<file path="src/rtl/lfsr_period_monitor_if.sv">
// Bus between an LFSR stage (master) and lfsr_period_monitor (slave).
// The visited/full_cover coverage signals exist only with LFSR_PERIOD_COVER_EN.
interface lfsr_period_monitor_if #(
    parameter int WIDTH = 4,
    parameter int CNT_W = 8
);
    logic [WIDTH-1:0] state_in;
    logic             state_vld;
    logic             start;
    logic             busy;
    logic             done;
    logic [CNT_W-1:0] period;
    logic             stuck;
    logic             ovf;
`ifdef LFSR_PERIOD_COVER_EN
    logic [2**WIDTH-1:0] visited;
    logic                full_cover;
`endif

    modport master (
        output state_in, state_vld, start,
        input  busy, done, period, stuck, ovf
`ifdef LFSR_PERIOD_COVER_EN
        , input visited, full_cover
`endif
    );

    modport slave (
        input  state_in, state_vld, start,
        output busy, done, period, stuck, ovf
`ifdef LFSR_PERIOD_COVER_EN
        , output visited, full_cover
`endif
    );
endinterface

</file>
<file path="src/rtl/lfsr_period_monitor.sv">
// LFSR period monitor: captures a reference state, counts strobed steps until
// it recurs and reports period, lock-up (period 1) and counter overflow.
// Optional state-coverage bitmap enabled by defining LFSR_PERIOD_COVER_EN.
module lfsr_period_monitor #(
    parameter int WIDTH = 4,
    parameter int CNT_W = 8
) (
    input logic                  clk,
    input logic                  rst,
    lfsr_period_monitor_if.slave bus
);
    typedef enum logic [1:0] {IDLE, ARM, RUN, DONE} state_t;

    state_t           state_q, state_d;
    logic [WIDTH-1:0] ref_q;
    logic [CNT_W-1:0] cnt_q;
    logic [CNT_W-1:0] nxt;
    logic             hit;
    logic             lim;
    logic             busy_q, done_q, stuck_q, ovf_q;
    logic [CNT_W-1:0] period_q;

    assign nxt = cnt_q + CNT_W'(1);
    assign hit = (bus.state_in == ref_q);
    assign lim = (nxt == '1);

    // Next-state decode; start overrides everything, including a same-cycle strobe
    always_comb begin
        state_d = state_q;
        if (bus.start) begin
            state_d = ARM;
        end else begin
            case (state_q)
                IDLE: state_d = IDLE;
                ARM:  if (bus.state_vld) state_d = RUN;
                RUN:  if (bus.state_vld && (hit || lim)) state_d = DONE;
                DONE: state_d = DONE;
                default: state_d = IDLE;
            endcase
        end
    end

    // State register with busy/done registered from the next state
    always_ff @(posedge clk or negedge rst) begin
        if (!rst) begin
            state_q <= IDLE;
            busy_q  <= 1'b0;
            done_q  <= 1'b0;
        end else begin
            state_q <= state_d;
            busy_q  <= (state_d == ARM) || (state_d == RUN);
            done_q  <= (state_d == DONE);
        end
    end

    // Reference capture, step counting and result registers
    always_ff @(posedge clk or negedge rst) begin
        if (!rst) begin
            ref_q    <= '0;
            cnt_q    <= '0;
            period_q <= '0;
            stuck_q  <= 1'b0;
            ovf_q    <= 1'b0;
        end else if (bus.start) begin
            cnt_q    <= '0;
            period_q <= '0;
            stuck_q  <= 1'b0;
            ovf_q    <= 1'b0;
        end else if (bus.state_vld) begin
            if (state_q == ARM) begin
                ref_q <= bus.state_in;
                cnt_q <= '0;
            end else if (state_q == RUN) begin
                // Equality is checked before the overflow limit
                if (hit) begin
                    period_q <= nxt;
                    stuck_q  <= (nxt == CNT_W'(1));
                end else if (lim) begin
                    period_q <= '1;
                    ovf_q    <= 1'b1;
                end else begin
                    cnt_q <= nxt;
                end
            end
        end
    end

    assign bus.busy   = busy_q;
    assign bus.done   = done_q;
    assign bus.period = period_q;
    assign bus.stuck  = stuck_q;
    assign bus.ovf    = ovf_q;

`ifdef LFSR_PERIOD_COVER_EN
    logic [2**WIDTH-1:0] visited_q, visited_d;
    logic                full_cover_q;

    // Mark every state sampled while measuring; cleared by start
    always_comb begin
        visited_d = visited_q;
        if (bus.start) begin
            visited_d = '0;
        end else if (bus.state_vld && ((state_q == ARM) || (state_q == RUN))) begin
            visited_d[bus.state_in] = 1'b1;
        end
    end

    // Coverage registers; full_cover qualifies the bitmap with the done state
    always_ff @(posedge clk or negedge rst) begin
        if (!rst) begin
            visited_q    <= '0;
            full_cover_q <= 1'b0;
        end else begin
            visited_q    <= visited_d;
            full_cover_q <= (state_d == DONE) && (&visited_d);
        end
    end

    assign bus.visited    = visited_q;
    assign bus.full_cover = full_cover_q;
`endif
endmodule

</file>
<file path="src/flat_wrapper.sv">
// flat-port wrapper written by rule: the top's interface ports become plain ports
module lfsr_period_monitor_flat 
#(
    parameter int WIDTH = 4,
    parameter int CNT_W = 8
)
  (clk, rst, bus_state_in, bus_state_vld, bus_start, bus_busy, bus_done, bus_period, bus_stuck, bus_ovf);
  lfsr_period_monitor_if #(.WIDTH(WIDTH), .CNT_W(CNT_W)) bus_i ();
  input logic clk;
  input logic rst;
  input wire logic [$bits(bus_i.state_in)-1:0] bus_state_in;
  input wire logic [$bits(bus_i.state_vld)-1:0] bus_state_vld;
  input wire logic [$bits(bus_i.start)-1:0] bus_start;
  output wire logic [$bits(bus_i.busy)-1:0] bus_busy;
  output wire logic [$bits(bus_i.done)-1:0] bus_done;
  output wire logic [$bits(bus_i.period)-1:0] bus_period;
  output wire logic [$bits(bus_i.stuck)-1:0] bus_stuck;
  output wire logic [$bits(bus_i.ovf)-1:0] bus_ovf;
  assign bus_i.state_in = bus_state_in;
  assign bus_i.state_vld = bus_state_vld;
  assign bus_i.start = bus_start;
  assign bus_busy = bus_i.busy;
  assign bus_done = bus_i.done;
  assign bus_period = bus_i.period;
  assign bus_stuck = bus_i.stuck;
  assign bus_ovf = bus_i.ovf;
  lfsr_period_monitor #(.WIDTH(WIDTH), .CNT_W(CNT_W)) u_core (.clk(clk), .rst(rst), .bus(bus_i));
endmodule
</file>
<file path="config.mk">
export PLATFORM = asap7
export DESIGN_NAME = lfsr_period_monitor_flat
export DESIGN_NICKNAME = d
export VERILOG_FILES = /design/src/rtl/lfsr_period_monitor_if.sv /design/src/rtl/lfsr_period_monitor.sv /design/src/flat_wrapper.sv
export SDC_FILE = /design/constraint.sdc
export NUM_CORES = 1
export LEC_CHECK = 0
export BUFFER_PORTS_ARGS = -buffer_cell BUFx2_ASAP7_75t_R
export CAP_MARGIN = 10
export CORE_ASPECT_RATIO = 0.8
export CORE_MARGIN = 1.5
export CORE_UTILIZATION = 35
export CORNER = BC
export CTS_CLUSTER_SIZE = 30
export DETAILED_ROUTE_END_ITERATION = 10
export GPL_TIMING_DRIVEN = 0
export SLEW_MARGIN = 20
export SYNTH_ARGS = -nofsm -noshare
export SYNTH_HDL_FRONTEND = slang
export SYNTH_SLANG_ARGS = --single-unit
</file>
<file path="constraint.sdc">
# times in ps, capacitances in fF
create_clock -name clk -period 240 [get_ports clk]
set_input_delay 12 -clock clk [delete_from_list [all_inputs] [get_ports clk]]
set_output_delay 12 -clock clk [all_outputs]
set_load 5 [all_outputs]
</file>
Yosys cells after proc, flatten, opt, wreduce, memory -nomap -nowiden
Index checks and enable logic that the tools add are counted.
Word-level totals
  bits in registers: 26
  output and inout port bits: 12
  word-level logic and storage cells: 65
Cells by class
  add/subtract/negate cells: 1
  equal/unequal tests: 13
  mux-type cells: 27
  bitwise logic cells: 1
  reduce and logical (&&, ||, !) cells: 15
Operator list (number)
  8-bit 2-to-1 mux: 12
  4-bit AND reduction: 3
  1-bit 2-to-1 mux: 11
  8-bit by 1-bit adder with 8-bit output, second input constant: 1
  2-bit equality test, second input constant: 4
  8-bit by 1-bit equality test with 1-bit output, second input constant: 1
  8-bit equality test, second input constant: 1
  2-bit case mux with 4 select lines: 1
  2-bit nonzero test: 4
  2-bit 2-to-1 mux: 3
  3-bit inequality test, second input constant: 2
  3-bit nonzero test: 2
  5-bit AND reduction: 1
  2-bit by 1-bit equality test with 1-bit output, second input constant: 2
  4-bit equality test: 1
  2-bit inequality test, second input constant: 2
  3-bit AND reduction: 1
  2-bit zero test: 1
  1-bit logical OR: 2
  1-bit logical AND: 1
  1-bit inverter: 1

Depth between registers and ports, before layout
Gate-level depths: netlist of run 1.
  depth in word-level cells: 9
  gate-level depth with buffers: 7
  depth with buffers taken out: 5

Worst setup path before layout of run 1
No wires, ideal clock.
  kind: register -> register
  from: register u_core.cnt_q[1]
  to: register u_core.cnt_q[7]
  arrival: 194.9 ps
  data required time: 225.3 ps
  setup slack: 30.4 ps
  stages on the path, launching flop included: 7
  path buffers: 1
  clock period less this slack: 209.6 ps
  path through: DFFASRHQNx1 > BUFx6f > OR3x2 > OR3x2 > OR3x2 > XOR2x2 > AO31x2
On the way
  word-level cells in the longest chain between the ends: 7
Ends and longest elaborated chain
  start: declaration: RTL line lfsr_period_monitor.sv:16  | logic [CNT_W-1:0] cnt_q;
  start signal: assignment: RTL line lfsr_period_monitor.sv:82  | cnt_q <= nxt;
  8-bit by 1-bit adder with 8-bit output *: RTL line lfsr_period_monitor.sv:23  | assign nxt = cnt_q + CNT_W'(1);
  8-bit 2-to-1 mux: RTL line lfsr_period_monitor.sv:78  | end else if (lim) begin
  8-bit 2-to-1 mux: RTL line lfsr_period_monitor.sv:75  | if (hit) begin
  8-bit 2-to-1 mux: RTL line lfsr_period_monitor.sv:73  | end else if (state_q == RUN) begin
  8-bit 2-to-1 mux: RTL line lfsr_period_monitor.sv:70  | if (state_q == ARM) begin
  8-bit 2-to-1 mux: RTL line lfsr_period_monitor.sv:69  | end else if (bus.state_vld) begin
  8-bit 2-to-1 mux: RTL line lfsr_period_monitor.sv:64  | end else if (bus.start) begin
Every way passes the cells marked *; elsewhere a longest branch is shown, timed or not. The select of a mux whose other input is x is not followed.
A chain may end at the register's enable or synchronous reset.

Worst setup path in the final report of run 1
Ends and elaborated chain as after synthesis.

==> results of run 1 <==
-- cell usage after synthesis, drive strengths merged (5+ instances only) --
cell type and instances:
AO21 10, AOI221 7, BUF 10, DFFASRHQN 26, INV 21, NAND2 11
NOR2 6, OA21 11, OAI21 10, OR3 6, XNOR2 8, XOR2 5
-- worst max-delay path, delay by kind of cell, from the launching register on --
family,cells,cell delay (ps)
buf+inv,1,17
compound gates,1,16
xor+xnor,1,28
simple gates,3,100
flops,1,47
-- sequential cells by signal, indices dropped and copies added, names as in the netlist --
name               count
u_core.bus.period      8
u_core.cnt_q           8
u_core.ref_q           4
u_core.state_q         2
u_core.bus.busy        1
u_core.bus.done        1
u_core.bus.ovf         1
u_core.bus.stuck       1
-- logic make-up after synthesis --
logic type,Yosys count,synth area share [%]
buffers and inverters,31,7.862
and+or+nand+nor,41,16.54
DFF,26,42.52
AOI/OAI and AO/OA,43,23.84
xor gates and xnor gates,13,9.057
other,1,0.1887
-- worst max path at each step --
stage,start,to,slack [ps],cells past startpoint
floorplan,u_core.cnt_q[1]$_DFFE_PN0P_,u_core.cnt_q[7]$_DFFE_PN0P_,30,6
global placement,u_core.cnt_q[1]$_DFFE_PN0P_,u_core.cnt_q[7]$_DFFE_PN0P_,24,6
detailed placement,u_core.cnt_q[1]$_DFFE_PN0P_,u_core.cnt_q[7]$_DFFE_PN0P_,24,6
CTS,u_core.cnt_q[1]$_DFFE_PN0P_,u_core.cnt_q[7]$_DFFE_PN0P_,21,6
global route,u_core.cnt_q[1]$_DFFE_PN0P_,u_core.cnt_q[7]$_DFFE_PN0P_,16,6
finish,u_core.cnt_q[1]$_DFFE_PN0P_,u_core.cnt_q[7]$_DFFE_PN0P_,21,6
-- layout make-up --
type                       count  area, um2
sequential                    26      9.856
timing repair buffer          25      1.823
tap                           52      1.516
fill                         344      35.68
multi-input combinational     97      11.46
buffer                        10     0.9040
tie                           26      1.137
inverter                      21     0.9185
clock buffer                   4     0.3937
-- power breakdown --
part           internal (W)  switching (W)  leakage (nW)
Combinational     0.0000624      0.0000587          10.5
Sequential         0.000127      0.0000119          2.80
Clock             0.0000360      0.0000490         0.283
-- stage by stage --
| step | setup slack, ps | std cells |
|---|---|---|
| floorplan | 30.37 | 180 |
| global placement | 24.14 | 250 |
| detailed placement | 23.76 | 250 |
| CTS | 21.08 | 261 |
| global route | 16.34 | 261 |
| finish | 20.82 | 261 |
-- metal layers --
metal  part of all wire, %  wire length, um  vias to the layer above  global-route usage, %
M1                       -                -                      599                      -
M2                      45              181                      825                  10.01
M3                      45              179                       55                  7.162
M4                     5.8               23                       14                 0.8838
M5                     4.0               16                        0                  1.593
M6                       0                0                        0                      0
M7                       0                0                        -                      0
==> results by stage, run 1 <==
Timing:
- At the pin with the least slew margin, the transition time is 85.83 ps.
- Between clock sinks in the finished design, the worst skew comes to 4.001 ps.
- The count of endpoints failing setup in the final report is 0.
- The post-route worst hold slack is 2.300 ps.
- Setup repair after global routing left no endpoint under its margin.
- The final critical path takes up 91.33% of the cycle.
- The number of hold-slack violations in the final timing report came to 0.
- Summed over all failing endpoints, the final setup total negative slack is 0 ps.
- The number of max-slew violations in the final report is 0.
- The worst path in the final design needs a cycle of 219.2 ps, including I/O delays and setup.
- Measured against its own limit, the worst slew margin works out to 73.18%.
- Derived from the worst setup path, the maximum achievable clock frequency is 4562 MHz.

Floorplan:
- The initial core utilization is 36.40%.
- The die covers 124.4 um2.
- The die extent in y is 10.28 um.
- The site row count is 26.
- The core region is 63.69 um2.
- The die is 12.10 um wide.
- The I/O pin count is 20.

Min path:
- The worst hold path terminates at u_core.ref_q[0]$_DFFE_PN0P_.
- The path type of the worst min-delay path is in2reg.
- In this run the most critical hold path is launched from bus_state_in[0].
- The instance count along the most critical hold path is 3.

Clocking:
- The cell at the root of the clock tree is BUFx2.
- The clock tree from TritonCTS is built.
- The maximum buffer depth of the clock tree is 2.
- Once the clock tree was built, the setup fixing pass inserted 0 buffers.
- The number of levels the H-tree was split into is 1.
- The clock sink count is 26.
- After clock tree synthesis, the clock-pin slew on the worst setup and hold paths is 32 ps.
- Gates resized during post-CTS repair numbered 0.
- The clock latency at the later pin of the worst-skew pair is 37 ps.
- The clock buffer count from CTS is 3.
- The hold buffer count at cts is 7.

Layout:
- 0 antenna diodes ended up in the layout.
- The finished cells cover 28.01 um2.
- The utilization after layout is 43.98%.
- The post-route netlist has 35.89% of its cells at a drive strength greater than 1.
- The leading cell type in the layout, fill and taps excluded is BUFx2.
- The final net count is 218.
- The library cells used most frequently in the layout, excluding fill and tap cells, are BUFx2, DFFASRHQNx1, TIEHIx1.
- From synthesis to final layout, the design area changed by 20.82%.

Route:
- The initial detailed-routing violation count is 21.
- The total iterations of the first detailed-routing run is 2.
- The post-detailed-route wirelength per cell is 1.533 um.
- The total routed wirelength is 400 um.
- The residual antenna-violating net count after detailed routing is 0.
- The final route contains 1493 vias.
- After detailed routing, the number of remaining DRC violations is 0.
- Dividing the detail-routed via count by the number of cells gives 5.720.

Global routing:
- For this run the aggregate overflow at the end of global routing stands at 0.
- The first global-routing pass estimated 658 um of wire.
- Entering global routing, the biggest net connects 27 pins.
- Across every metal layer, demand over resource in global routing totals 4.018%.
- The number of global-route vias before repair is 1357.

Setup path:
- The worst register-to-register path begins at u_core.cnt_q[1]$_DFFE_PN0P_.
- The critical path goes through BUFx6f, OR3x2, OR3x2, OR3x2, XOR2x2, AO31x2.
- The cell that appears most often on the critical path is OR3x2.
- The sort of element at the end of the critical path is a flop.
- For this run, the slowest stage of the critical path takes 47 ps.
- The worst setup path is of the reg2reg kind.
- The critical path required time is 268 ps.
- The worst setup path is launched from a flop.
- The worst register-to-register path ends at u_core.cnt_q[7]$_DFFE_PN0P_.
- The arrival time at the worst endpoint is 247 ps.
- The largest driver fanout on the critical path is 7.
- On the critical path, the stage with the largest delay is an instance of DFFASRHQNx1.
- The register-to-register setup slack is 21 ps.
- The cell count of the worst reg-to-reg path is 6.

Place:
- The final weighted congestion of routability-driven global placement is 0.5004.
- The wire-length estimate of the detail-placed layout is 316.7 um.
- In this run the tool buffered the top-level ports with 18 buffer cells.
- The placement-stage cell area is 27.10 um2.

Power:
- The power consumption is 0.0003455 W.
- The maximum resistive drop on vdd is 3.500 mV.
- Power spread over the standard cell area amounts to 12330 mW/mm2.
- The leakage power of the design is 13.56 nW.

Outcome:
- The flow ran to the end, and the final reports show no timing, DRC or antenna violations.

Run:
- The tool flagged a number of max-cap violations equal to 0.

Synthesis:
- The most used flip-flop cell after synthesis is DFFASRHQNx1.
- The netlist uses 27 different library cells.
- Synthesis handed over a netlist of 155 instances.
- The sequential fraction of the synthesis area is 42.52%.
- The synthesized design devotes to its leading area cell type 42.52% of total area.
- The synthesized cell area is 23.18 um2.
- The async set-or-reset flop fraction in the synthesized netlist is 100.0%.
- The number of synthesized register bits is 26.
- Each instance of the synthesized netlist takes up on average 0.1496 um2.
- By area the synthesized netlist is led by DFFASRHQNx1, AOI221x1, OAI21x1.
- The largest area contributor in the synthesized netlist is DFFASRHQNx1.
- For this run, the number of Yosys warnings is 1.
Power figures use the tool's default switching activity.
==> inputs of run 2 (changes only) <==
ABC_AREA = 1   (was unset)
TNS_END_PERCENT = 30   (was unset)
==> run 2 against run 1 <==
Net effect: sequential share of layout area fell by 1.2 points; core utilization grew 0.80 points; largest power group unchanged; worst setup slack worse by 10 ps; final area rose by 3.6%; non-clock buffer count decreased by 1; register-to-register slack worse by 10 ps; count of clock-buffer cells in the layout shrank 1; synthesized cell count up 12%; clock power decreased by 15%; global-route usage is 0.098 points lower; highest routed layer unchanged; via count increased by 2.0%.
==> results by stage, run 2 <==
Synthesis:
- For this run, asynchronously set or reset flops after synthesis account for 100.0%.
- In the synthesized netlist, the cells that appear most often are INVx1, DFFASRHQNx1, AO21x1, NOR2x1, OAI21x1.
- The count of warnings emitted by yosys is 1.
- The share of the synthesized area in the top cell type is 41.17%.
- Synthesis inferred 26 register bits.
- The most common cell in the synthesized netlist is INVx1.
- In the synthesized netlist the dominant register cell turns out to be DFFASRHQNx1.
- The synthesized cell area is 23.94 um2.
- Summing the sequential cell areas from Yosys gives 41.17% of the chip area.
- Yosys attributes the largest share of cell area to DFFASRHQNx1, AO21x1, INVx1.
- A synthesized cell averages 0.1376 um2.
- The count of mapped cells out of synthesis is 174.
- The netlist uses 29 different library cells.
- The largest area contributor in the synthesized netlist is DFFASRHQNx1.

Layout:
- The share of layout cells above drive strength 1 is 27.47%.
- Summing all flip-flop and latch instances after layout gives 9.856 um2.
- Relative to the synthesized area, the layout overhead comes to 21.26%.
- The utilization after layout is 44.78%.
- The number of fill cells is 356.
- The area used by multi-input combinational logic is 11.94 um2.
- After routing the design area is 29.03 um2.
- After the last flow step, the layout net total stands at 242.
- The leading cell type in the layout, fill and taps excluded is BUFx2.
- The library cells used most frequently in the layout, excluding fill and tap cells, are BUFx2, INVx1, DFFASRHQNx1, TIEHIx1, AO21x1.
- The antenna diode count is 0.

Global routing:
- Summed over all layers, the global routing overflow is 0.
- The M2 global-route usage is 9.910%.
- The layer flagged by global routing as most heavily used is M2.
- The global-route wire length before repair is 656 um.
- The number of global-route vias before repair is 1395.
- The largest net degree at the start of global routing is 27.
- In the global route stage, M3 resource usage came out at 6.884%.
- The routing usage on M4 is 1.340%.
- In the global route stage, overall resource usage came out at 3.920%.

Clocking:
- The clock latency at the later pin of the worst-skew pair is 39 ps.
- For this design, the CTS-stage hold fixing added 12 buffers.
- The number of levels the H-tree was split into is 1.
- The clock net in this run drives a total of 26 sinks.
- The clock buffer count from CTS is 3.
- The clock tree from TritonCTS is built.
- The number of post-CTS setup repair buffers is 0.
- The CTS clock-pin slew for the worst setup and hold paths is 35 ps.
- The post-cts repair resize count is 0.
- CTS placed an instance of BUFx2 at the clock tree root.
- The maximum buffer depth of the clock tree is 2.

Place:
- Input and output buffers added on the ports amount to 18.
- Detailed placement finished with a half-perimeter wire length of 316.8 um.
- Timing analysis after detailed placement gives a worst setup slack of 15.51 ps.
- The placement-stage cell area is 27.86 um2.
- At the end of routability-driven placement, the weighted congestion stood at 0.4927.

Timing:
- For the final database, setup skew stands at 4.340 ps.
- Measured against its own limit, the worst slew margin works out to 72.89%.
- Based on the critical path, the design can be clocked at up to 4355 MHz.
- The number of hold-slack violations in the final timing report is 0.
- Setup violations remaining at the end of the flow were counted as 0.
- The post-route fraction of the period consumed by the critical path is 95.67%.
- Final hold analysis gives a worst-case slack of 2.055 ps.
- The clock period could shrink to 229.6 ps.
- In the post-route analysis, the smallest setup slack over all paths is 10.39 ps.
- The number of max-slew violations in the final report is 0.
- Setup repair after global routing left no endpoint under its margin.
- The slew at the pin closest to its max-slew limit is 86.75 ps.
- Adding up every negative setup slack in the final design gives 0 ps.

Power:
- The analysis attributes to cell leakage a power of 13.38 nW.
- IR analysis of the VDD net gives a maximum drop of 3.402 mV.
- Power spread over the standard cell area amounts to 14350 mW/mm2.

Setup path:
- The endpoint identified for the worst register-to-register timing path is u_core.cnt_q[6]$_DFFE_PN0P_.
- For the worst setup path, the data required time is 265 ps.
- The largest driver fanout on the critical path is 10.
- Measured in cells, the most critical reg-to-reg path has a length of 10.
- The worst setup path is of the reg2reg kind.
- The category of the worst setup path launch point is a flop.
- Setup slack on the worst reg-to-reg path comes out at 10 ps.
- The reg-to-reg startpoint is u_core.cnt_q[0]$_DFFE_PN0P_.
- The worst setup path is captured at a flop.
- The arrival time at the worst endpoint is 255 ps.

Floorplan:
- In this run the count of I/O pins placed on the die edge is 20.
- The horizontal extent of the die is 12.25 um.
- The die extent in y is 10.40 um.
- The site row count is 26.
- The area of the die is 127.3 um2.
- The core region is 64.82 um2.
- The initial utilization of the core area, before any placement, comes to 36.93%.

Route:
- In the routed layout, each cell is associated on average with a via count of 5.344.
- For this block, the initial DRC count from the detailed router was 25.
- The routed design has 399 um of wire.
- The post-detailed-route wirelength per cell is 1.400 um.
- The residual antenna-violating net count after detailed routing is 0.
- The routed via count is 1523.
- The first detailed-routing pass took 2 iterations.
- For this run, design rule violations remaining after detail routing come to 0.

Min path:
- The min-delay analysis places its worst path in the category in2async.

Run:
- The tool flagged a number of max-cap violations equal to 0.

Outcome:
- The flow ran to the end, and the final reports show no timing, DRC or antenna violations.
-- run 2: cell count changes in the layout (fill, tap and decap cells not counted), moves of 7 or more --
cell and delta:
AOI221x1 -7, NAND2x2 +7, NOR2x1 +11, AO21x1 +8, INVx1 +13, OA21x2 -8
-- run 2: stage by stage --
step | total power (W) | std cells
6_report | 0.0004167 | 285
3_5_place_dp | 0.0003463 | 269
5_1_grt | 0.0004333 | 285
4_1_cts | 0.0004214 | 285
2_1_floorplan | 0.0003114 | 199
3_3_place_gp | 0.0003449 | 269
-- run 2: final cells by class --
cell class | instances | share of cell area (%)
multi-input combinational | 108 | 41.14
sequential | 26 | 33.95
timing repair buffer | 30 | 7.534
inverter | 35 | 5.324
tap | 52 | 5.224
tie | 26 | 3.918
buffer | 4 | 1.909
clock buffer | 3 | 0.7534
clock inverter | 1 | 0.2511
-- run 2: metal layers --
| layer | wire length [um] | part of all wire, % |
|---|---|---|
| M2 | 191 | 48 |
| M3 | 169 | 42 |
| M4 | 26 | 6.5 |
| M5 | 11 | 2.8 |
| M6 | 0 | 0 |
| M7 | 0 | 0 |
-- run 2: power by group --
| part | total (W) | switching [W] | internal, W |
|---|---|---|---|
| sequential | 0.000174 | 0.0000193 | 0.000155 |
| combinational | 0.000170 | 0.0000989 | 0.0000714 |
| clock | 0.0000719 | 0.0000522 | 0.0000197 |
| total | 0.000417 | 0.000170 | 0.000246 |
-- run 2: logic make-up (layout without fill, tap and decap cells) --
family	count (synthesis)	after routing	share of synthesized area (%)
other	1	26	0.1827
AND/OR/NAND/NOR	55	55	24.18
flip-flops	26	26	41.17
buffers and inverters	39	73	8.770
AO/OA/AOI/OAI	44	44	19.61
XOR/XNOR	9	9	6.090
-- run 2: worst max-delay path by stage --
stage / from / end / slack (ps) / cells past startpoint
2_1_floorplan: u_core.cnt_q[4]$_DFFE_PN0P_ / u_core.bus.period[1]$_DFFE_PN0P_ / 29 / 10
5_1_grt: u_core.cnt_q[4]$_DFFE_PN0P_ / u_core.cnt_q[0]$_DFFE_PN0P_ / 1 / 10
3_3_place_gp: u_core.cnt_q[4]$_DFFE_PN0P_ / u_core.bus.period[1]$_DFFE_PN0P_ / 16 / 10
4_1_cts: u_core.cnt_q[4]$_DFFE_PN0P_ / u_core.bus.period[1]$_DFFE_PN0P_ / 11 / 10
3_5_place_dp: u_core.cnt_q[0]$_DFFE_PN0P_ / u_core.bus.period[1]$_DFFE_PN0P_ / 16 / 10
6_report: u_core.cnt_q[0]$_DFFE_PN0P_ / u_core.cnt_q[6]$_DFFE_PN0P_ / 10 / 10
-- run 2: worst max-delay path, cell delays in order, from the launching register on --
cell and delay, ps:
DFFASRHQNx1 61, NOR2x2 22, NAND2x2 20, NOR2x1 13
NAND2x1 12, NAND3x1 12, OAI21x1 20, AO21x2 23
BUFx12f 17, NAND2x2 7, OAI21x1 6
